===== src/rtl/lsu_pkg.sv =====
// Shared types and constants for the load/store controller.
package lsu_pkg;

  // Lane geometry of the 32-bit data word.
  localparam int LANE_W = 8;
  localparam int HALF_W = 16;
  localparam int WORD_W = 32;

  typedef enum logic [1:0] {
    SZ_BYTE = 2'b00,
    SZ_HALF = 2'b01,
    SZ_WORD = 2'b10,
    SZ_RSVD = 2'b11
  } size_e;

  typedef enum logic [2:0] {
    IDLE     = 3'd0,
    LD_RD    = 3'd1,
    LD_WAIT  = 3'd2,
    ST_WR    = 3'd3,
    RMW_RD   = 3'd4,
    RMW_WAIT = 3'd5,
    RMW_WR   = 3'd6,
    RESP     = 3'd7
  } state_e;

  // Flags an access whose size is reserved or whose low address bits are
  // not aligned to that size.
  function automatic logic size_fault(input size_e size, input logic [1:0] lo);
    logic f;
    case (size)
      SZ_BYTE: f = 1'b0;
      SZ_HALF: f = lo[0];
      SZ_WORD: f = (lo != 2'b00);
      default: f = 1'b1;
    endcase
    return f;
  endfunction

endpackage


===== src/rtl/lsu_ctrl_if.sv =====
// Pipeline-side request/response bus of the load/store controller.
interface lsu_ctrl_if #(
  parameter int W  = 32,
  parameter int AW = 32
);
  logic          req_valid;
  logic          req_ready;
  logic          req_we;
  logic [1:0]    req_size;
  logic          req_unsigned;
  logic [AW-1:0] req_addr;
  logic [W-1:0]  req_wdata;
  logic          resp_valid;
  logic [W-1:0]  resp_rdata;
  logic          resp_err;

  // Execute stage side: issues requests, consumes responses.
  modport master (
    output req_valid, req_we, req_size, req_unsigned, req_addr, req_wdata,
    input  req_ready, resp_valid, resp_rdata, resp_err
  );

  // Controller side.
  modport slave (
    input  req_valid, req_we, req_size, req_unsigned, req_addr, req_wdata,
    output req_ready, resp_valid, resp_rdata, resp_err
  );
endinterface


===== src/rtl/lsu_fmt.sv =====
// Combinational lane logic: load extract/extend and sub-word store merge.
module lsu_fmt
  import lsu_pkg::*;
(
  input  size_e              size_i,
  input  logic               unsigned_i,
  input  logic [1:0]         lane_i,
  input  logic [WORD_W-1:0]  rdata_i,
  input  logic [HALF_W-1:0]  wdata_i,
  output logic [WORD_W-1:0]  ld_data_o,
  output logic [WORD_W-1:0]  st_word_o
);

  logic [LANE_W-1:0] byte_s;
  logic [HALF_W-1:0] half_s;

  // Pick the addressed byte and halfword out of the memory word.
  always_comb begin
    byte_s = 8'h00;
    case (lane_i)
      2'b00:   byte_s = rdata_i[7:0];
      2'b01:   byte_s = rdata_i[15:8];
      2'b10:   byte_s = rdata_i[23:16];
      2'b11:   byte_s = rdata_i[31:24];
      default: byte_s = rdata_i[7:0];
    endcase
    if (lane_i[1]) begin
      half_s = rdata_i[31:16];
    end else begin
      half_s = rdata_i[15:0];
    end
  end

  // Right-align and sign/zero extend; words pass through untouched.
  always_comb begin
    ld_data_o = 32'h0000_0000;
    case (size_i)
      SZ_BYTE: begin
        if (unsigned_i) begin
          ld_data_o = {24'h00_0000, byte_s};
        end else begin
          ld_data_o = {{24{byte_s[7]}}, byte_s};
        end
      end
      SZ_HALF: begin
        if (unsigned_i) begin
          ld_data_o = {16'h0000, half_s};
        end else begin
          ld_data_o = {{16{half_s[15]}}, half_s};
        end
      end
      SZ_WORD: ld_data_o = rdata_i;
      default: ld_data_o = 32'h0000_0000;
    endcase
  end

  // Replace only the addressed lane of the old word with the store data.
  always_comb begin
    st_word_o = rdata_i;
    case (size_i)
      SZ_BYTE: begin
        case (lane_i)
          2'b00:   st_word_o[7:0]   = wdata_i[7:0];
          2'b01:   st_word_o[15:8]  = wdata_i[7:0];
          2'b10:   st_word_o[23:16] = wdata_i[7:0];
          2'b11:   st_word_o[31:24] = wdata_i[7:0];
          default: st_word_o        = rdata_i;
        endcase
      end
      SZ_HALF: begin
        if (lane_i[1]) begin
          st_word_o[31:16] = wdata_i;
        end else begin
          st_word_o[15:0] = wdata_i;
        end
      end
      default: st_word_o = rdata_i;
    endcase
  end

endmodule


===== src/rtl/lsu_ctrl.sv =====
// Load/store controller: turns byte-addressed requests into word-indexed
// MemRead/MemWrite strobes, with read-modify-write for sub-word stores.
module lsu_ctrl
  import lsu_pkg::*;
#(
  parameter int W  = 32,
  parameter int N  = 5,
  parameter int AW = 32
) (
  input  logic         clk,
  input  logic         rst,
  lsu_ctrl_if.slave    bus,
  output logic [N-1:0] mem_address_o,
  output logic         mem_read_o,
  output logic         mem_write_o,
  output logic [W-1:0] mem_wdata_o,
  input  logic [W-1:0] mem_rdata_i
);

  state_e       state_q, state_d;
  size_e        size_q;
  logic         uns_q;
  logic [1:0]   lane_q;
  logic [15:0]  wdata_q;
  logic [N-1:0] mem_address_q;
  logic [W-1:0] mem_wdata_q;
  logic         mem_read_q, mem_write_q;
  logic         resp_valid_q, resp_err_q;
  logic [W-1:0] resp_rdata_q;

  size_e        size_in_s;
  logic         accept_s, err_s;
  logic [W-1:0] ld_data_s, st_word_s;

  assign size_in_s = size_e'(bus.req_size);
  assign accept_s  = bus.req_valid && (state_q == IDLE);
  // The checks look at the request being accepted, i.e. the values latched
  // at the same edge, so the error path can reach RESP in cycle 1.
  assign err_s     = size_fault(size_in_s, bus.req_addr[1:0]) ||
                     (|(bus.req_addr >> (N + 2)));

  // Sequencing: route the accepted request down its load/store/error path.
  always_comb begin
    state_d = state_q;
    case (state_q)
      IDLE: begin
        if (!accept_s) begin
          state_d = IDLE;
        end else if (err_s) begin
          state_d = RESP;
        end else if (!bus.req_we) begin
          state_d = LD_RD;
        end else if (size_in_s == SZ_WORD) begin
          state_d = ST_WR;
        end else begin
          state_d = RMW_RD;
        end
      end
      LD_RD:    state_d = LD_WAIT;
      LD_WAIT:  state_d = RESP;
      ST_WR:    state_d = RESP;
      RMW_RD:   state_d = RMW_WAIT;
      RMW_WAIT: state_d = RMW_WR;
      RMW_WR:   state_d = RESP;
      RESP:     state_d = IDLE;
      default:  state_d = IDLE;
    endcase
  end

  // State register.
  always_ff @(posedge clk) begin
    if (rst) begin
      state_q <= IDLE;
    end else begin
      state_q <= state_d;
    end
  end

  // Request latches, registered strobes, write-data/merge word and response.
  always_ff @(posedge clk) begin
    if (rst) begin
      size_q        <= SZ_BYTE;
      uns_q         <= 1'b0;
      lane_q        <= 2'b00;
      wdata_q       <= 16'h0000;
      mem_address_q <= {N{1'b0}};
      mem_wdata_q   <= {W{1'b0}};
      mem_read_q    <= 1'b0;
      mem_write_q   <= 1'b0;
      resp_valid_q  <= 1'b0;
      resp_rdata_q  <= {W{1'b0}};
      resp_err_q    <= 1'b0;
    end else begin
      mem_read_q   <= (state_d == LD_RD) || (state_d == RMW_RD);
      mem_write_q  <= (state_d == ST_WR) || (state_d == RMW_WR);
      resp_valid_q <= (state_d == RESP);
      if (accept_s) begin
        size_q  <= size_in_s;
        uns_q   <= bus.req_unsigned;
        lane_q  <= bus.req_addr[1:0];
        wdata_q <= bus.req_wdata[15:0];
        // Faulting requests leave the memory-side outputs untouched.
        if (!err_s) begin
          mem_address_q <= bus.req_addr[N+1:2];
          if (bus.req_we && (size_in_s == SZ_WORD)) begin
            mem_wdata_q <= bus.req_wdata;
          end
        end
      end
      if (state_q == RMW_WAIT) begin
        mem_wdata_q <= st_word_s;
      end
      if (state_q == LD_WAIT) begin
        resp_rdata_q <= ld_data_s;
        resp_err_q   <= 1'b0;
      end else if (state_d == RESP) begin
        // Coming straight from IDLE into RESP means the request faulted.
        resp_rdata_q <= {W{1'b0}};
        resp_err_q   <= (state_q == IDLE);
      end
    end
  end

  lsu_fmt u_fmt (
    .size_i     (size_q),
    .unsigned_i (uns_q),
    .lane_i     (lane_q),
    .rdata_i    (mem_rdata_i),
    .wdata_i    (wdata_q),
    .ld_data_o  (ld_data_s),
    .st_word_o  (st_word_s)
  );

  assign bus.req_ready  = (state_q == IDLE);
  assign bus.resp_valid = resp_valid_q;
  assign bus.resp_rdata = resp_rdata_q;
  assign bus.resp_err   = resp_err_q;
  assign mem_address_o  = mem_address_q;
  assign mem_wdata_o    = mem_wdata_q;
  // No memory access may happen while reset is held, even mid-write.
  assign mem_read_o     = mem_read_q && !rst;
  assign mem_write_o    = mem_write_q && !rst;

endmodule

===== src/flat_wrapper.sv =====
// flat-port wrapper written by rule: the top's interface ports become plain ports
module lsu_ctrl_flat import lsu_pkg::*;
#(
  parameter int W  = 32,
  parameter int N  = 5,
  parameter int AW = 32
)
  (clk, rst, mem_address_o, mem_read_o, mem_write_o, mem_wdata_o, mem_rdata_i, bus_req_valid, bus_req_we, bus_req_size, bus_req_unsigned, bus_req_addr, bus_req_wdata, bus_req_ready, bus_resp_valid, bus_resp_rdata, bus_resp_err);
  lsu_ctrl_if #(.W(W), .AW(AW)) bus_i ();
  input  logic clk;
  input  logic rst;
  output logic [N-1:0] mem_address_o;
  output logic mem_read_o;
  output logic mem_write_o;
  output logic [W-1:0] mem_wdata_o;
  input  logic [W-1:0] mem_rdata_i;
  input wire logic [$bits(bus_i.req_valid)-1:0] bus_req_valid;
  input wire logic [$bits(bus_i.req_we)-1:0] bus_req_we;
  input wire logic [$bits(bus_i.req_size)-1:0] bus_req_size;
  input wire logic [$bits(bus_i.req_unsigned)-1:0] bus_req_unsigned;
  input wire logic [$bits(bus_i.req_addr)-1:0] bus_req_addr;
  input wire logic [$bits(bus_i.req_wdata)-1:0] bus_req_wdata;
  output wire logic [$bits(bus_i.req_ready)-1:0] bus_req_ready;
  output wire logic [$bits(bus_i.resp_valid)-1:0] bus_resp_valid;
  output wire logic [$bits(bus_i.resp_rdata)-1:0] bus_resp_rdata;
  output wire logic [$bits(bus_i.resp_err)-1:0] bus_resp_err;
  assign bus_i.req_valid = bus_req_valid;
  assign bus_i.req_we = bus_req_we;
  assign bus_i.req_size = bus_req_size;
  assign bus_i.req_unsigned = bus_req_unsigned;
  assign bus_i.req_addr = bus_req_addr;
  assign bus_i.req_wdata = bus_req_wdata;
  assign bus_req_ready = bus_i.req_ready;
  assign bus_resp_valid = bus_i.resp_valid;
  assign bus_resp_rdata = bus_i.resp_rdata;
  assign bus_resp_err = bus_i.resp_err;
  lsu_ctrl #(.W(W), .N(N), .AW(AW)) u_core (.clk(clk), .rst(rst), .bus(bus_i), .mem_address_o(mem_address_o), .mem_read_o(mem_read_o), .mem_write_o(mem_write_o), .mem_wdata_o(mem_wdata_o), .mem_rdata_i(mem_rdata_i));
endmodule

===== config.mk =====
export PLATFORM = ihp-sg13g2
export DESIGN_NAME = lsu_ctrl_flat
export DESIGN_NICKNAME = d
export VERILOG_FILES = /design/src/rtl/lsu_pkg.sv /design/src/rtl/lsu_ctrl_if.sv /design/src/rtl/lsu_fmt.sv /design/src/rtl/lsu_ctrl.sv /design/src/flat_wrapper.sv
export SDC_FILE = /design/constraint.sdc
export NUM_CORES = 1
export LEC_CHECK = 0
export ABC_AREA = 1
export BUFFER_PORTS_ARGS = -buffer_cell sg13g2_buf_2
export CELL_PAD_IN_SITES_DETAIL_PLACEMENT = 1
export CELL_PAD_IN_SITES_GLOBAL_PLACEMENT = 1
export CORE_MARGIN = 24
export CORE_UTILIZATION = 42
export CTS_BUF_LIST = sg13g2_buf_8
export DETAILED_ROUTE_END_ITERATION = 10
export PLACE_DENSITY_LB_ADDON = 0.1
export SYNTH_ARGS = -nofsm -noshare
export SYNTH_HDL_FRONTEND = slang
export SYNTH_SLANG_ARGS = --single-unit

===== constraint.sdc =====
create_clock -name clk -period 1.45 [get_ports clk]
set_input_delay 0.0725 -clock clk [delete_from_list [all_inputs] [get_ports clk]]
set_output_delay 0.0725 -clock clk [all_outputs]
set_load 0.02 [all_outputs]

==> results.toml, run 1 <==
[timing]
skew_ns = 0.00608
finalMaxSlewViolations = 0
slew_headroom_pct = 89.2
hold_viol_final = 0
whs_ns = 0.0181
layout_setup_ws_ns = 0.102
finalCritPeriodShare_pct = 93.0
fmax_mhz = 742
min_period_ns = 1.35
rsz0062_at_grt = "false"
fanout_violations = 1
tns_ns = 0
setup_viol = 0
worstMarginPinSlew_ns = 0.272

[worst_setup_path]
crit_fanout = 8
start_kind = "flip-flop"
cp.required_ns = 1.56
slowest_delay_ns = 0.21
crit_chain = "inv_2 > nand2_1 > nor2_1 > buf_1 > a22oi_1 > a21oi_1 > a21oi_1 > a21oi_1"
crit_arrival_ns = 1.46
cpLargestDelayFamily = "compound AO/OA/AOI/OAI gates"
path_common_cell = "a21oi_1"
worstReg2RegStart = "u_core.size_q[1]$_SDFFE_PP0P_"
cp.buffers_inverters = 2
path_class = "flip-flop to flip-flop"
startpoint = "u_core.size_q[1]$_SDFFE_PP0P_"
endpoint_kind = "flip-flop"
cpMaxStageDelayCell = "dfrbpq_1"

[finish]
num_antenna_cells = 0
nets = 1212
drive_above_1_share_pct = 29.1
finalNonFillerCells = 1122
multi_input_area_sq_mm = 0.00508
syn2layout_area_growth_pct = 27.3
fill_cells = 1932
register_area_sq_mm = 0.00475

[synth]
synth_area_leader_cell = "dfrbpq_1"
yosys.area.top_type_share_pct = 43.5
ys_warn_count = 1
synth_common_cells = "nand2_1, a21oi_1, dfrbpq_1, nor2_2, o21ai_1"
yosysMostFrequentCell = "nand2_1"
avgSynthCellArea_sq_um = 14.1
synth_cell_types = 30
ys_seq_area_share_pct = 43.5
syn_area_sq_mm = 0.0109
syn_inst = 774
synthTopCellsByArea = "dfrbpq_1, nand2_1, a21oi_1"
ys_ff_latch = 97
synthFlopType = "dfrbpq_1"

[routing]
wl_metal3_um = 13700
first_pass_iters = 5
drt_iter0_markers = 352
drc = 0
finalWirelength_um = 31300
wl_metal2_um = 17000
ant_nets = 0
viasPerCell = 5.46
wl_metal4_um = 574
vias = 6127
avgRoutedWirePerCell_um = 27.9

[grt]
antenna_found_initial = 0
grt_overflow_total = 0
grt_max_degree = 17
grt_pass1_vias = 6648
grt_pass1_wl_um = 47100
grtUsageTotal_pct = 9.44

[power_and_ir_drop]
vdd_ir_drop_max_v = 0.0127
p_leak_nw = 681
powerDensity_mw_per_mm2 = 708

[die]
tap_cells = 0
start_util_pct = 42.7
die_area_sq_mm = 0.0438
ioPinCount = 177
rows = 42
core_area_sq_mm = 0.0256
die_w_um = 209
chipHeight_um = 209

[clocking]
cts_made_buffers = 17
clkSinkCount = 97
htreeDepth = 4
clk_pin_slew_ns = 0.03
cts_buffer_depth = 2
worstSkewPairLatency_ns = 0.24
cts_tree = "built"
root_buffer = "buf_8"

[job]
cap_viol_max_count = 0

[placed_design]
numPortBuffers = 176
dp_hpwl_um = 26200
gp_congestion = 0.563
post-place-cells = 1083
place_ws_ns = -0.0136

[min_path]
hold_start = "rst"
hold_path.class = "input port to flip-flop"

[run_status]
outcome = "finished with violations"
violations = "max-fanout violations"
==> flip-flops by register name, summed over array words and instances, names as in the netlist <==
register               flops
u_core.bus.resp_valid      1
u_core.wdata_q            16
u_core.bus.resp_rdata     32
u_core.size_q              2
u_core.state_q             3
u_core.mem_wdata_o        32
u_core.uns_q               1
u_core.lane_q              2
u_core.mem_address_o       5
u_core.mem_write_q         1
u_core.mem_read_q          1
u_core.bus.resp_err        1
==> per-stage QoR <==
step	power (mW)	instance area (sq um)	util (%)
after floorplan	7.28	11600	-
after global placement	8.20	13300	52.0
after detailed placement	8.27	13300	52.0
after CTS	9.94	13900	54.2
after global routing	10.4	13900	54.3
final	9.85	13900	54.3
==> placed cells by master (no fill, tap or decap), types with 7 or more instances in the layout <==
cell	count
buf_2	196
buf_1	66
a21oi_1	98
dfrbpq_1	97
nand3_1	69
nand2_2	14
inv_1	76
buf_4	7
o21ai_1	77
nor2_1	17
nor2_2	79
nand2_1	129
tiehi	97
a21o_1	9
a22oi_1	42
buf_8	19
==> report_power, final <==
part | internal (mW) | switching, mW | total, mW
Clock | 0.887 | 0.725 | 1.61
Sequential | 4.50 | 0.273 | 4.77
Combinational | 1.28 | 2.18 | 3.46
==> cell type report <==
| class | instances | share of cell area (%) |
|---|---|---|
| Multi-Input combinational cell | 553 | 36.6 |
| Sequential cell | 97 | 34.2 |
| Timing Repair Buffer | 276 | 17.9 |
| Tie cell | 97 | 5.06 |
| Clock buffer | 17 | 2.88 |
| Inverter | 67 | 2.83 |
| Clock inverter | 15 | 0.587 |
==> cell families (layout without fill, tap and decap cells) <==
| kind of cell | count (synthesis) | after routing | share of synthesized area [%] |
|---|---|---|---|
| AO/OA/AOI/OAI | 227 | 227 | 19.9 |
| buffers and inverters | 123 | 375 | 9.93 |
| flip-flops | 97 | 97 | 43.5 |
| multiplexers | 2 | 2 | 0.332 |
| other | 1 | 97 | 0.0664 |
| AND/OR/NAND/NOR | 324 | 324 | 26.3 |
==> routing by layer <==
| layer | vias to the layer above | part of all wire [%] | track usage, % |
|---|---|---|---|
| Metal2 | 2783 | 54 | 23.8 |
| Metal4 | 0 | 1.8 | 0.0891 |
| Metal3 | 97 | 44 | 14.9 |
| Metal5 | - | 0 | 0 |
| Metal1 | 3247 | - | - |
==> final timing paths <==
kind | end | slack (ns) | cells after the start
worst max-delay path | u_core.mem_wdata_o[14]$_SDFFE_PP0P_ | 0.10 | 8
worst min register to register | u_core.mem_wdata_o[29]$_SDFFE_PP0P_ | 0.30 | 2
worst max register to register | u_core.mem_wdata_o[14]$_SDFFE_PP0P_ | 0.10 | 8
worst min-delay path | u_core.state_q[0]$_SDFF_PP0_ | 0.02 | 2
==> repair_timing <==
| item | in CTS | in global routing |
|---|---|---|
| hold buffers | 5 | 0 |
| endpoints found under the setup margin | 0 | 16 |
| gates resized for setup | 0 | 5 |
| hold endpoints to repair | 5 | 0 |
| setup buffers | 0 | 2 |
Note: power is estimated with default switching activity, not from simulation.
==> inputs of run 2 (changes only) <==
--- a/config.mk
+++ b/config.mk
@@ -10,7 +10,7 @@
 export CELL_PAD_IN_SITES_DETAIL_PLACEMENT = 1
 export CELL_PAD_IN_SITES_GLOBAL_PLACEMENT = 1
 export CORE_MARGIN = 24
-export CORE_UTILIZATION = 42
+export CORE_UTILIZATION = 30
 export CTS_BUF_LIST = sg13g2_buf_8
 export DETAILED_ROUTE_END_ITERATION = 10
 export PLACE_DENSITY_LB_ADDON = 0.1
==> run 2 against run 1 <==
The run still ends with max-fanout violations unresolved. Count of clock-buffer cells in the layout stayed put. Clock power is 4% higher. Routed wire length is 5.3% higher. Die area is 30% higher. Utilization is 15 points lower. Non-clock buffer count is 4 higher.
==> results.toml, run 2 (synthesized netlist as in run 1, its figures left out) <==
[clocking]
cts_tree = "built"
cts_made_buffers = 17
clk_pin_slew_ns = 0.04
clkSinkCount = 97
htreeDepth = 4
root_buffer = "buf_8"
worstSkewPairLatency_ns = 0.24
cts_buffer_depth = 2

[placed_design]
placed_area_sq_mm = 0.0134
numPortBuffers = 176
dp_hpwl_um = 27800
place_ws_ns = 0.0629
gp_congestion = 0.527

[grt]
antenna_found_initial = 0
grtUsageTotal_pct = 7.64
grt_pass1_vias = 6631
grt_pass1_wl_um = 48500
grt_max_degree = 17
grt_overflow_total = 0

[timing]
hold_viol_final = 0
setup_viol = 0
whs_ns = 0.0160
rsz0062_at_grt = "true"
min_period_ns = 1.32
fanout_violations = 1
slew_headroom_pct = 89.3
finalCritPeriodShare_pct = 91.0
layout_setup_ws_ns = 0.130
fmax_mhz = 758
skew_ns = 0.00480
finalMaxSlewViolations = 0
worstMarginPinSlew_ns = 0.268
tns_ns = 0

[worst_setup_path]
worst-r2r-setup-slack_ns = 0.13
start_kind = "flip-flop"
path_class = "flip-flop to flip-flop"
worstReg2RegStart = "u_core.size_q[0]$_SDFFE_PP0P_"
crit_arrival_ns = 1.42
crit_fanout = 8
cpMaxStageDelayCell = "dfrbpq_1"
endpoint_kind = "flip-flop"
rr_worst_depth = 8
slowest_delay_ns = 0.22
r2r-end = "u_core.mem_wdata_o[12]$_SDFFE_PP0P_"
cp.required_ns = 1.55
crit_chain = "nor2_2 > nand2_2 > nor2_2 > buf_2 > a22oi_1 > a21oi_1 > a21oi_1 > o21ai_1"

[power_and_ir_drop]
vdd_ir_drop_max_v = 0.0153
p_seq_share_pct = 48.0
powerDensity_mw_per_mm2 = 712
p_leak_nw = 1300
switching_share_pct = 32.6
combPwrFrac_pct = 35.1
p_int_mw = 6.69
clkPwrFrac_pct = 16.9
p_sw_mw = 3.24

[finish]
num_antenna_cells = 0
nets = 1216
final_common_cell = "buf_2"
layout_common_cells = "buf_2, nand2_1, a21oi_1"
drive_above_1_share_pct = 29.0
syn2layout_area_growth_pct = 27.8
fill_cells = 2641
stdcell_area_sq_mm = 0.0140

[die]
die_area_sq_mm = 0.0570
core_area_sq_mm = 0.0353
tap_cells = 0
chipHeight_um = 239
ioPinCount = 177
rows = 49
start_util_pct = 31.0
die_w_um = 239

[min_path]
hold_path.class = "input port to flip-flop"
holdPathStages = 2
hold_start = "rst"
holdPathEnd = "u_core.state_q[0]$_SDFF_PP0_"

[routing]
first_pass_iters = 4
drt_iter0_markers = 314
drc = 0
wl_metal2_um = 17800
vias = 6062
avgRoutedWirePerCell_um = 29.3
finalWirelength_um = 33000
ant_nets = 0
viasPerCell = 5.38
wl_metal3_um = 14300
wl_metal4_um = 903

[job]
cap_viol_max_count = 0

[run_status]
outcome = "finished with violations"
violations = "max-fanout violations"
==> run 2: metal layers <==
layer,GRT usage (%),up-vias,share of wire [%]
Metal5,0,-,0
Metal3,11.9,72,43
Metal1,-,3257,-
Metal2,19.4,2733,54
Metal4,0.0603,0,2.7
==> run 2: worst max path at each step <==
stage                                        from  cells after the start                                      to  slack [ns]
floorplan            u_core.state_q[0]$_SDFF_PP0_                     13  u_core.bus.resp_rdata[24]$_SDFFE_PP0P_        0.20
global placement    u_core.size_q[0]$_SDFFE_PP0P_                      9   u_core.bus.resp_rdata[0]$_SDFFE_PP0P_        0.08
detailed placement  u_core.size_q[0]$_SDFFE_PP0P_                      9   u_core.bus.resp_rdata[0]$_SDFFE_PP0P_        0.06
CTS                 u_core.size_q[0]$_SDFFE_PP0P_                      9   u_core.bus.resp_rdata[0]$_SDFFE_PP0P_        0.06
global route        u_core.size_q[0]$_SDFFE_PP0P_                      8     u_core.mem_wdata_o[15]$_SDFFE_PP0P_      -0.004
finish              u_core.size_q[0]$_SDFFE_PP0P_                      8     u_core.mem_wdata_o[12]$_SDFFE_PP0P_        0.13
==> run 2: layout make-up <==
type                            count  area (sq um)  area share, %
Clock buffer                       17           401           2.87
Sequential cell                    97          4750           34.1
Tie cell                           97           704           5.04
Timing Repair Buffer              280          2530           18.1
Multi-Input combinational cell    553          5090           36.5
Clock inverter                     15          81.6          0.585
Inverter                           67           396           2.83
==> run 2: power by group through the flow <==
stage / clock, mW / combinational [mW] / sequential [mW]
floorplan: 0 / 2.27 / 5.01
global placement: 0 / 3.50 / 4.82
detailed placement: 0 / 3.52 / 4.82
CTS: 1.74 / 3.55 / 4.78
global route: 1.85 / 3.93 / 4.83
finish: 1.68 / 3.49 / 4.77
==> run 2: through the flow <==
stage	instances	utilization, %	power [mW]
CTS	1124	39.5	10.1
global placement	1087	37.9	8.32
global route	1126	39.6	10.6
floorplan	870	-	7.28
finish	1126	39.6	9.94
detailed placement	1087	37.9	8.34
==> run 2: timing repair <==
| item | 4_1_cts | 5_1_grt |
|---|---|---|
| endpoints found under the hold margin | 5 | 0 |
| hold buffers | 5 | 0 |
| setup endpoints to repair | 0 | 16 |
| resized for setup | 0 | 8 |
| setup buffers | 0 | 2 |
==> run 2: worst max-delay path: cells and delay by family (launching register included) <==
family	cells	cell delay (ns)
buffers and inverters	1	0.18
AOI/OAI and AO/OA	4	0.39
DFF	1	0.22
and+or+nand+nor	3	0.39
==> inputs of run 3 (changes only) <==
==> constraint.sdc (replaced) <==
create_clock -name clk -period 1.5 [get_ports clk]
set_input_delay 0.075 -clock clk [delete_from_list [all_inputs] [get_ports clk]]
set_output_delay 0.075 -clock clk [all_outputs]
set_load 0.02 [all_outputs]
==> run 3 against run 2 <==
The flow still finishes with violations (max-fanout violations). First-iteration DRC count down 4.5%. Sequential power down 3%. Global-route usage up 0.060 points. Utilization down 0.20 points. Clock power down 5%. Critical path type unchanged. Largest cell class unchanged. Worst setup slack worse by 0.046 ns. Cell area down 0.49%. Routed wire length up 0.18%. Clock skew up 0.0052 ns. Worst hold slack better by 0.0085 ns. Highest routed layer is now Metal5. Combinational power down 4%. Via count up 1.0%.
==> results.toml, run 3 (synthesized netlist as in run 1, its figures left out) <==
[run_status]
outcome = "finished with violations"
violations = "max-fanout violations"

[clocking]
htreeDepth = 4
cts_made_buffers = 17
clkSinkCount = 97
worstSkewPairLatency_ns = 0.24
cts_buffer_depth = 2
clk_pin_slew_ns = 0.03
root_buffer = "buf_8"
cts_tree = "built"

[finish]
register_area_sq_mm = 0.00475
syn2layout_area_growth_pct = 27.2
finalNonFillerCells = 1126
nets = 1216
stdcell_area_sq_mm = 0.0139
layout_common_cells = "buf_2, nand2_1, a21oi_1"
drive_above_1_share_pct = 27.7
final_common_cell = "buf_2"
multi_input_area_sq_mm = 0.00509
num_antenna_cells = 0
fill_cells = 2681

[min_path]
holdPathStages = 2
hold_path.class = "input port to flip-flop"
hold_start = "rst"
holdPathEnd = "u_core.state_q[0]$_SDFF_PP0_"

[grt]
grtUsageTotal_pct = 7.70
grt_max_degree = 17
antenna_found_initial = 0
grt_pass1_wl_um = 48900
grt_pass1_vias = 6697
grt_overflow_total = 0

[timing]
setup_viol = 0
rsz0062_at_grt = "false"
finalCritPeriodShare_pct = 94.4
whs_ns = 0.0245
worstMarginPinSlew_ns = 0.325
slew_headroom_pct = 87.0
skew_ns = 0.0100
min_period_ns = 1.42
finalMaxSlewViolations = 0
layout_setup_ws_ns = 0.0844
fmax_mhz = 706
hold_viol_final = 0
fanout_violations = 1
tns_ns = 0

[routing]
first_pass_iters = 4
viasPerCell = 5.44
ant_nets = 0
vias = 6123
drt_iter0_markers = 300
wl_metal4_um = 410
finalWirelength_um = 33100
avgRoutedWirePerCell_um = 29.4
wl_metal3_um = 14600
drc = 0
wl_metal2_um = 18100

[worst_setup_path]
startpoint = "u_core.size_q[1]$_SDFFE_PP0P_"
cp.required_ns = 1.61
r2r-end = "u_core.mem_wdata_o[27]$_SDFFE_PP0P_"
worst-r2r-setup-slack_ns = 0.08
rr_worst_depth = 8
path_class = "flip-flop to flip-flop"
crit_fanout = 7
start_kind = "flip-flop"
worstReg2RegStart = "u_core.size_q[1]$_SDFFE_PP0P_"
endpoint_kind = "flip-flop"
crit_arrival_ns = 1.53

[placed_design]
post-place-cells = 1089
gp_congestion = 0.530
place_ws_ns = 0.0517
dp_hpwl_um = 28100
placed_area_sq_mm = 0.0133
numPortBuffers = 176

[die]
ioPinCount = 177
core_area_sq_mm = 0.0353
die_area_sq_mm = 0.0570
die_w_um = 239
rows = 49
chipHeight_um = 239
start_util_pct = 31.0
tap_cells = 0

[job]
cap_viol_max_count = 0

[power_and_ir_drop]
powerDensity_mw_per_mm2 = 689
vdd_ir_drop_max_v = 0.00657
p_leak_nw = 1290
-- run 3: worst max-delay path by stage --
stage / cells past startpoint / slack, ns / to
2_1_floorplan: 13 / 0.25 / u_core.bus.resp_rdata[24]$_SDFFE_PP0P_
3_3_place_gp: 8 / 0.09 / u_core.mem_wdata_o[27]$_SDFFE_PP0P_
3_5_place_dp: 12 / 0.05 / u_core.bus.resp_rdata[28]$_SDFFE_PP0P_
4_1_cts: 8 / 0.1 / u_core.mem_wdata_o[27]$_SDFFE_PP0P_
5_1_grt: 10 / 0.0003 / u_core.bus.resp_rdata[7]$_SDFFE_PP0P_
6_report: 8 / 0.08 / u_core.mem_wdata_o[27]$_SDFFE_PP0P_
-- run 3: cell type report --
class	count	area share, %
clock buffer	17	2.89
clock inverter	15	0.588
inverter	67	2.83
multi-input combinational	553	36.6
sequential	97	34.2
tie	97	5.07
timing repair buffer	280	17.8
-- run 3: metrics by stage --
step           util (%)  total power, mW
5_1_grt            39.4             10.2
2_1_floorplan         -             7.04
6_report           39.4             9.57
3_5_place_dp       37.7             8.07
4_1_cts            39.3             9.71
3_3_place_gp       37.7             8.04
-- run 3: critical path: stages (launching register included) --
cell      delay (ns)
dfrbpq_1        0.23
nor2_2          0.10
nand2_2         0.12
nor2_1          0.29
buf_8           0.17
a22oi_1         0.08
a21oi_1         0.13
a21oi_1         0.07
o21ai_1         0.10
-- run 3: what timing repair did --
action / 4_1_cts / 5_1_grt
setup endpoints to repair: 0 / 6
hold endpoints to repair: 5 / 0
gates resized for setup: 0 / 2
hold buffers: 5 / 0
setup buffers: 0 / 0
-- run 3: metal layers --
layer	track usage [%]	vias up	share of wire, %
Metal5	0	-	0.021
Metal4	0	2	1.2
Metal3	12.2	83	44
Metal2	19.4	2791	55
Metal1	-	3247	-
-- run 3: power breakdown --
group	switching, mW	total (mW)	internal, mW
sequential	0.276	4.63	4.35
clock	0.736	1.60	0.858
combinational	2.11	3.35	1.24
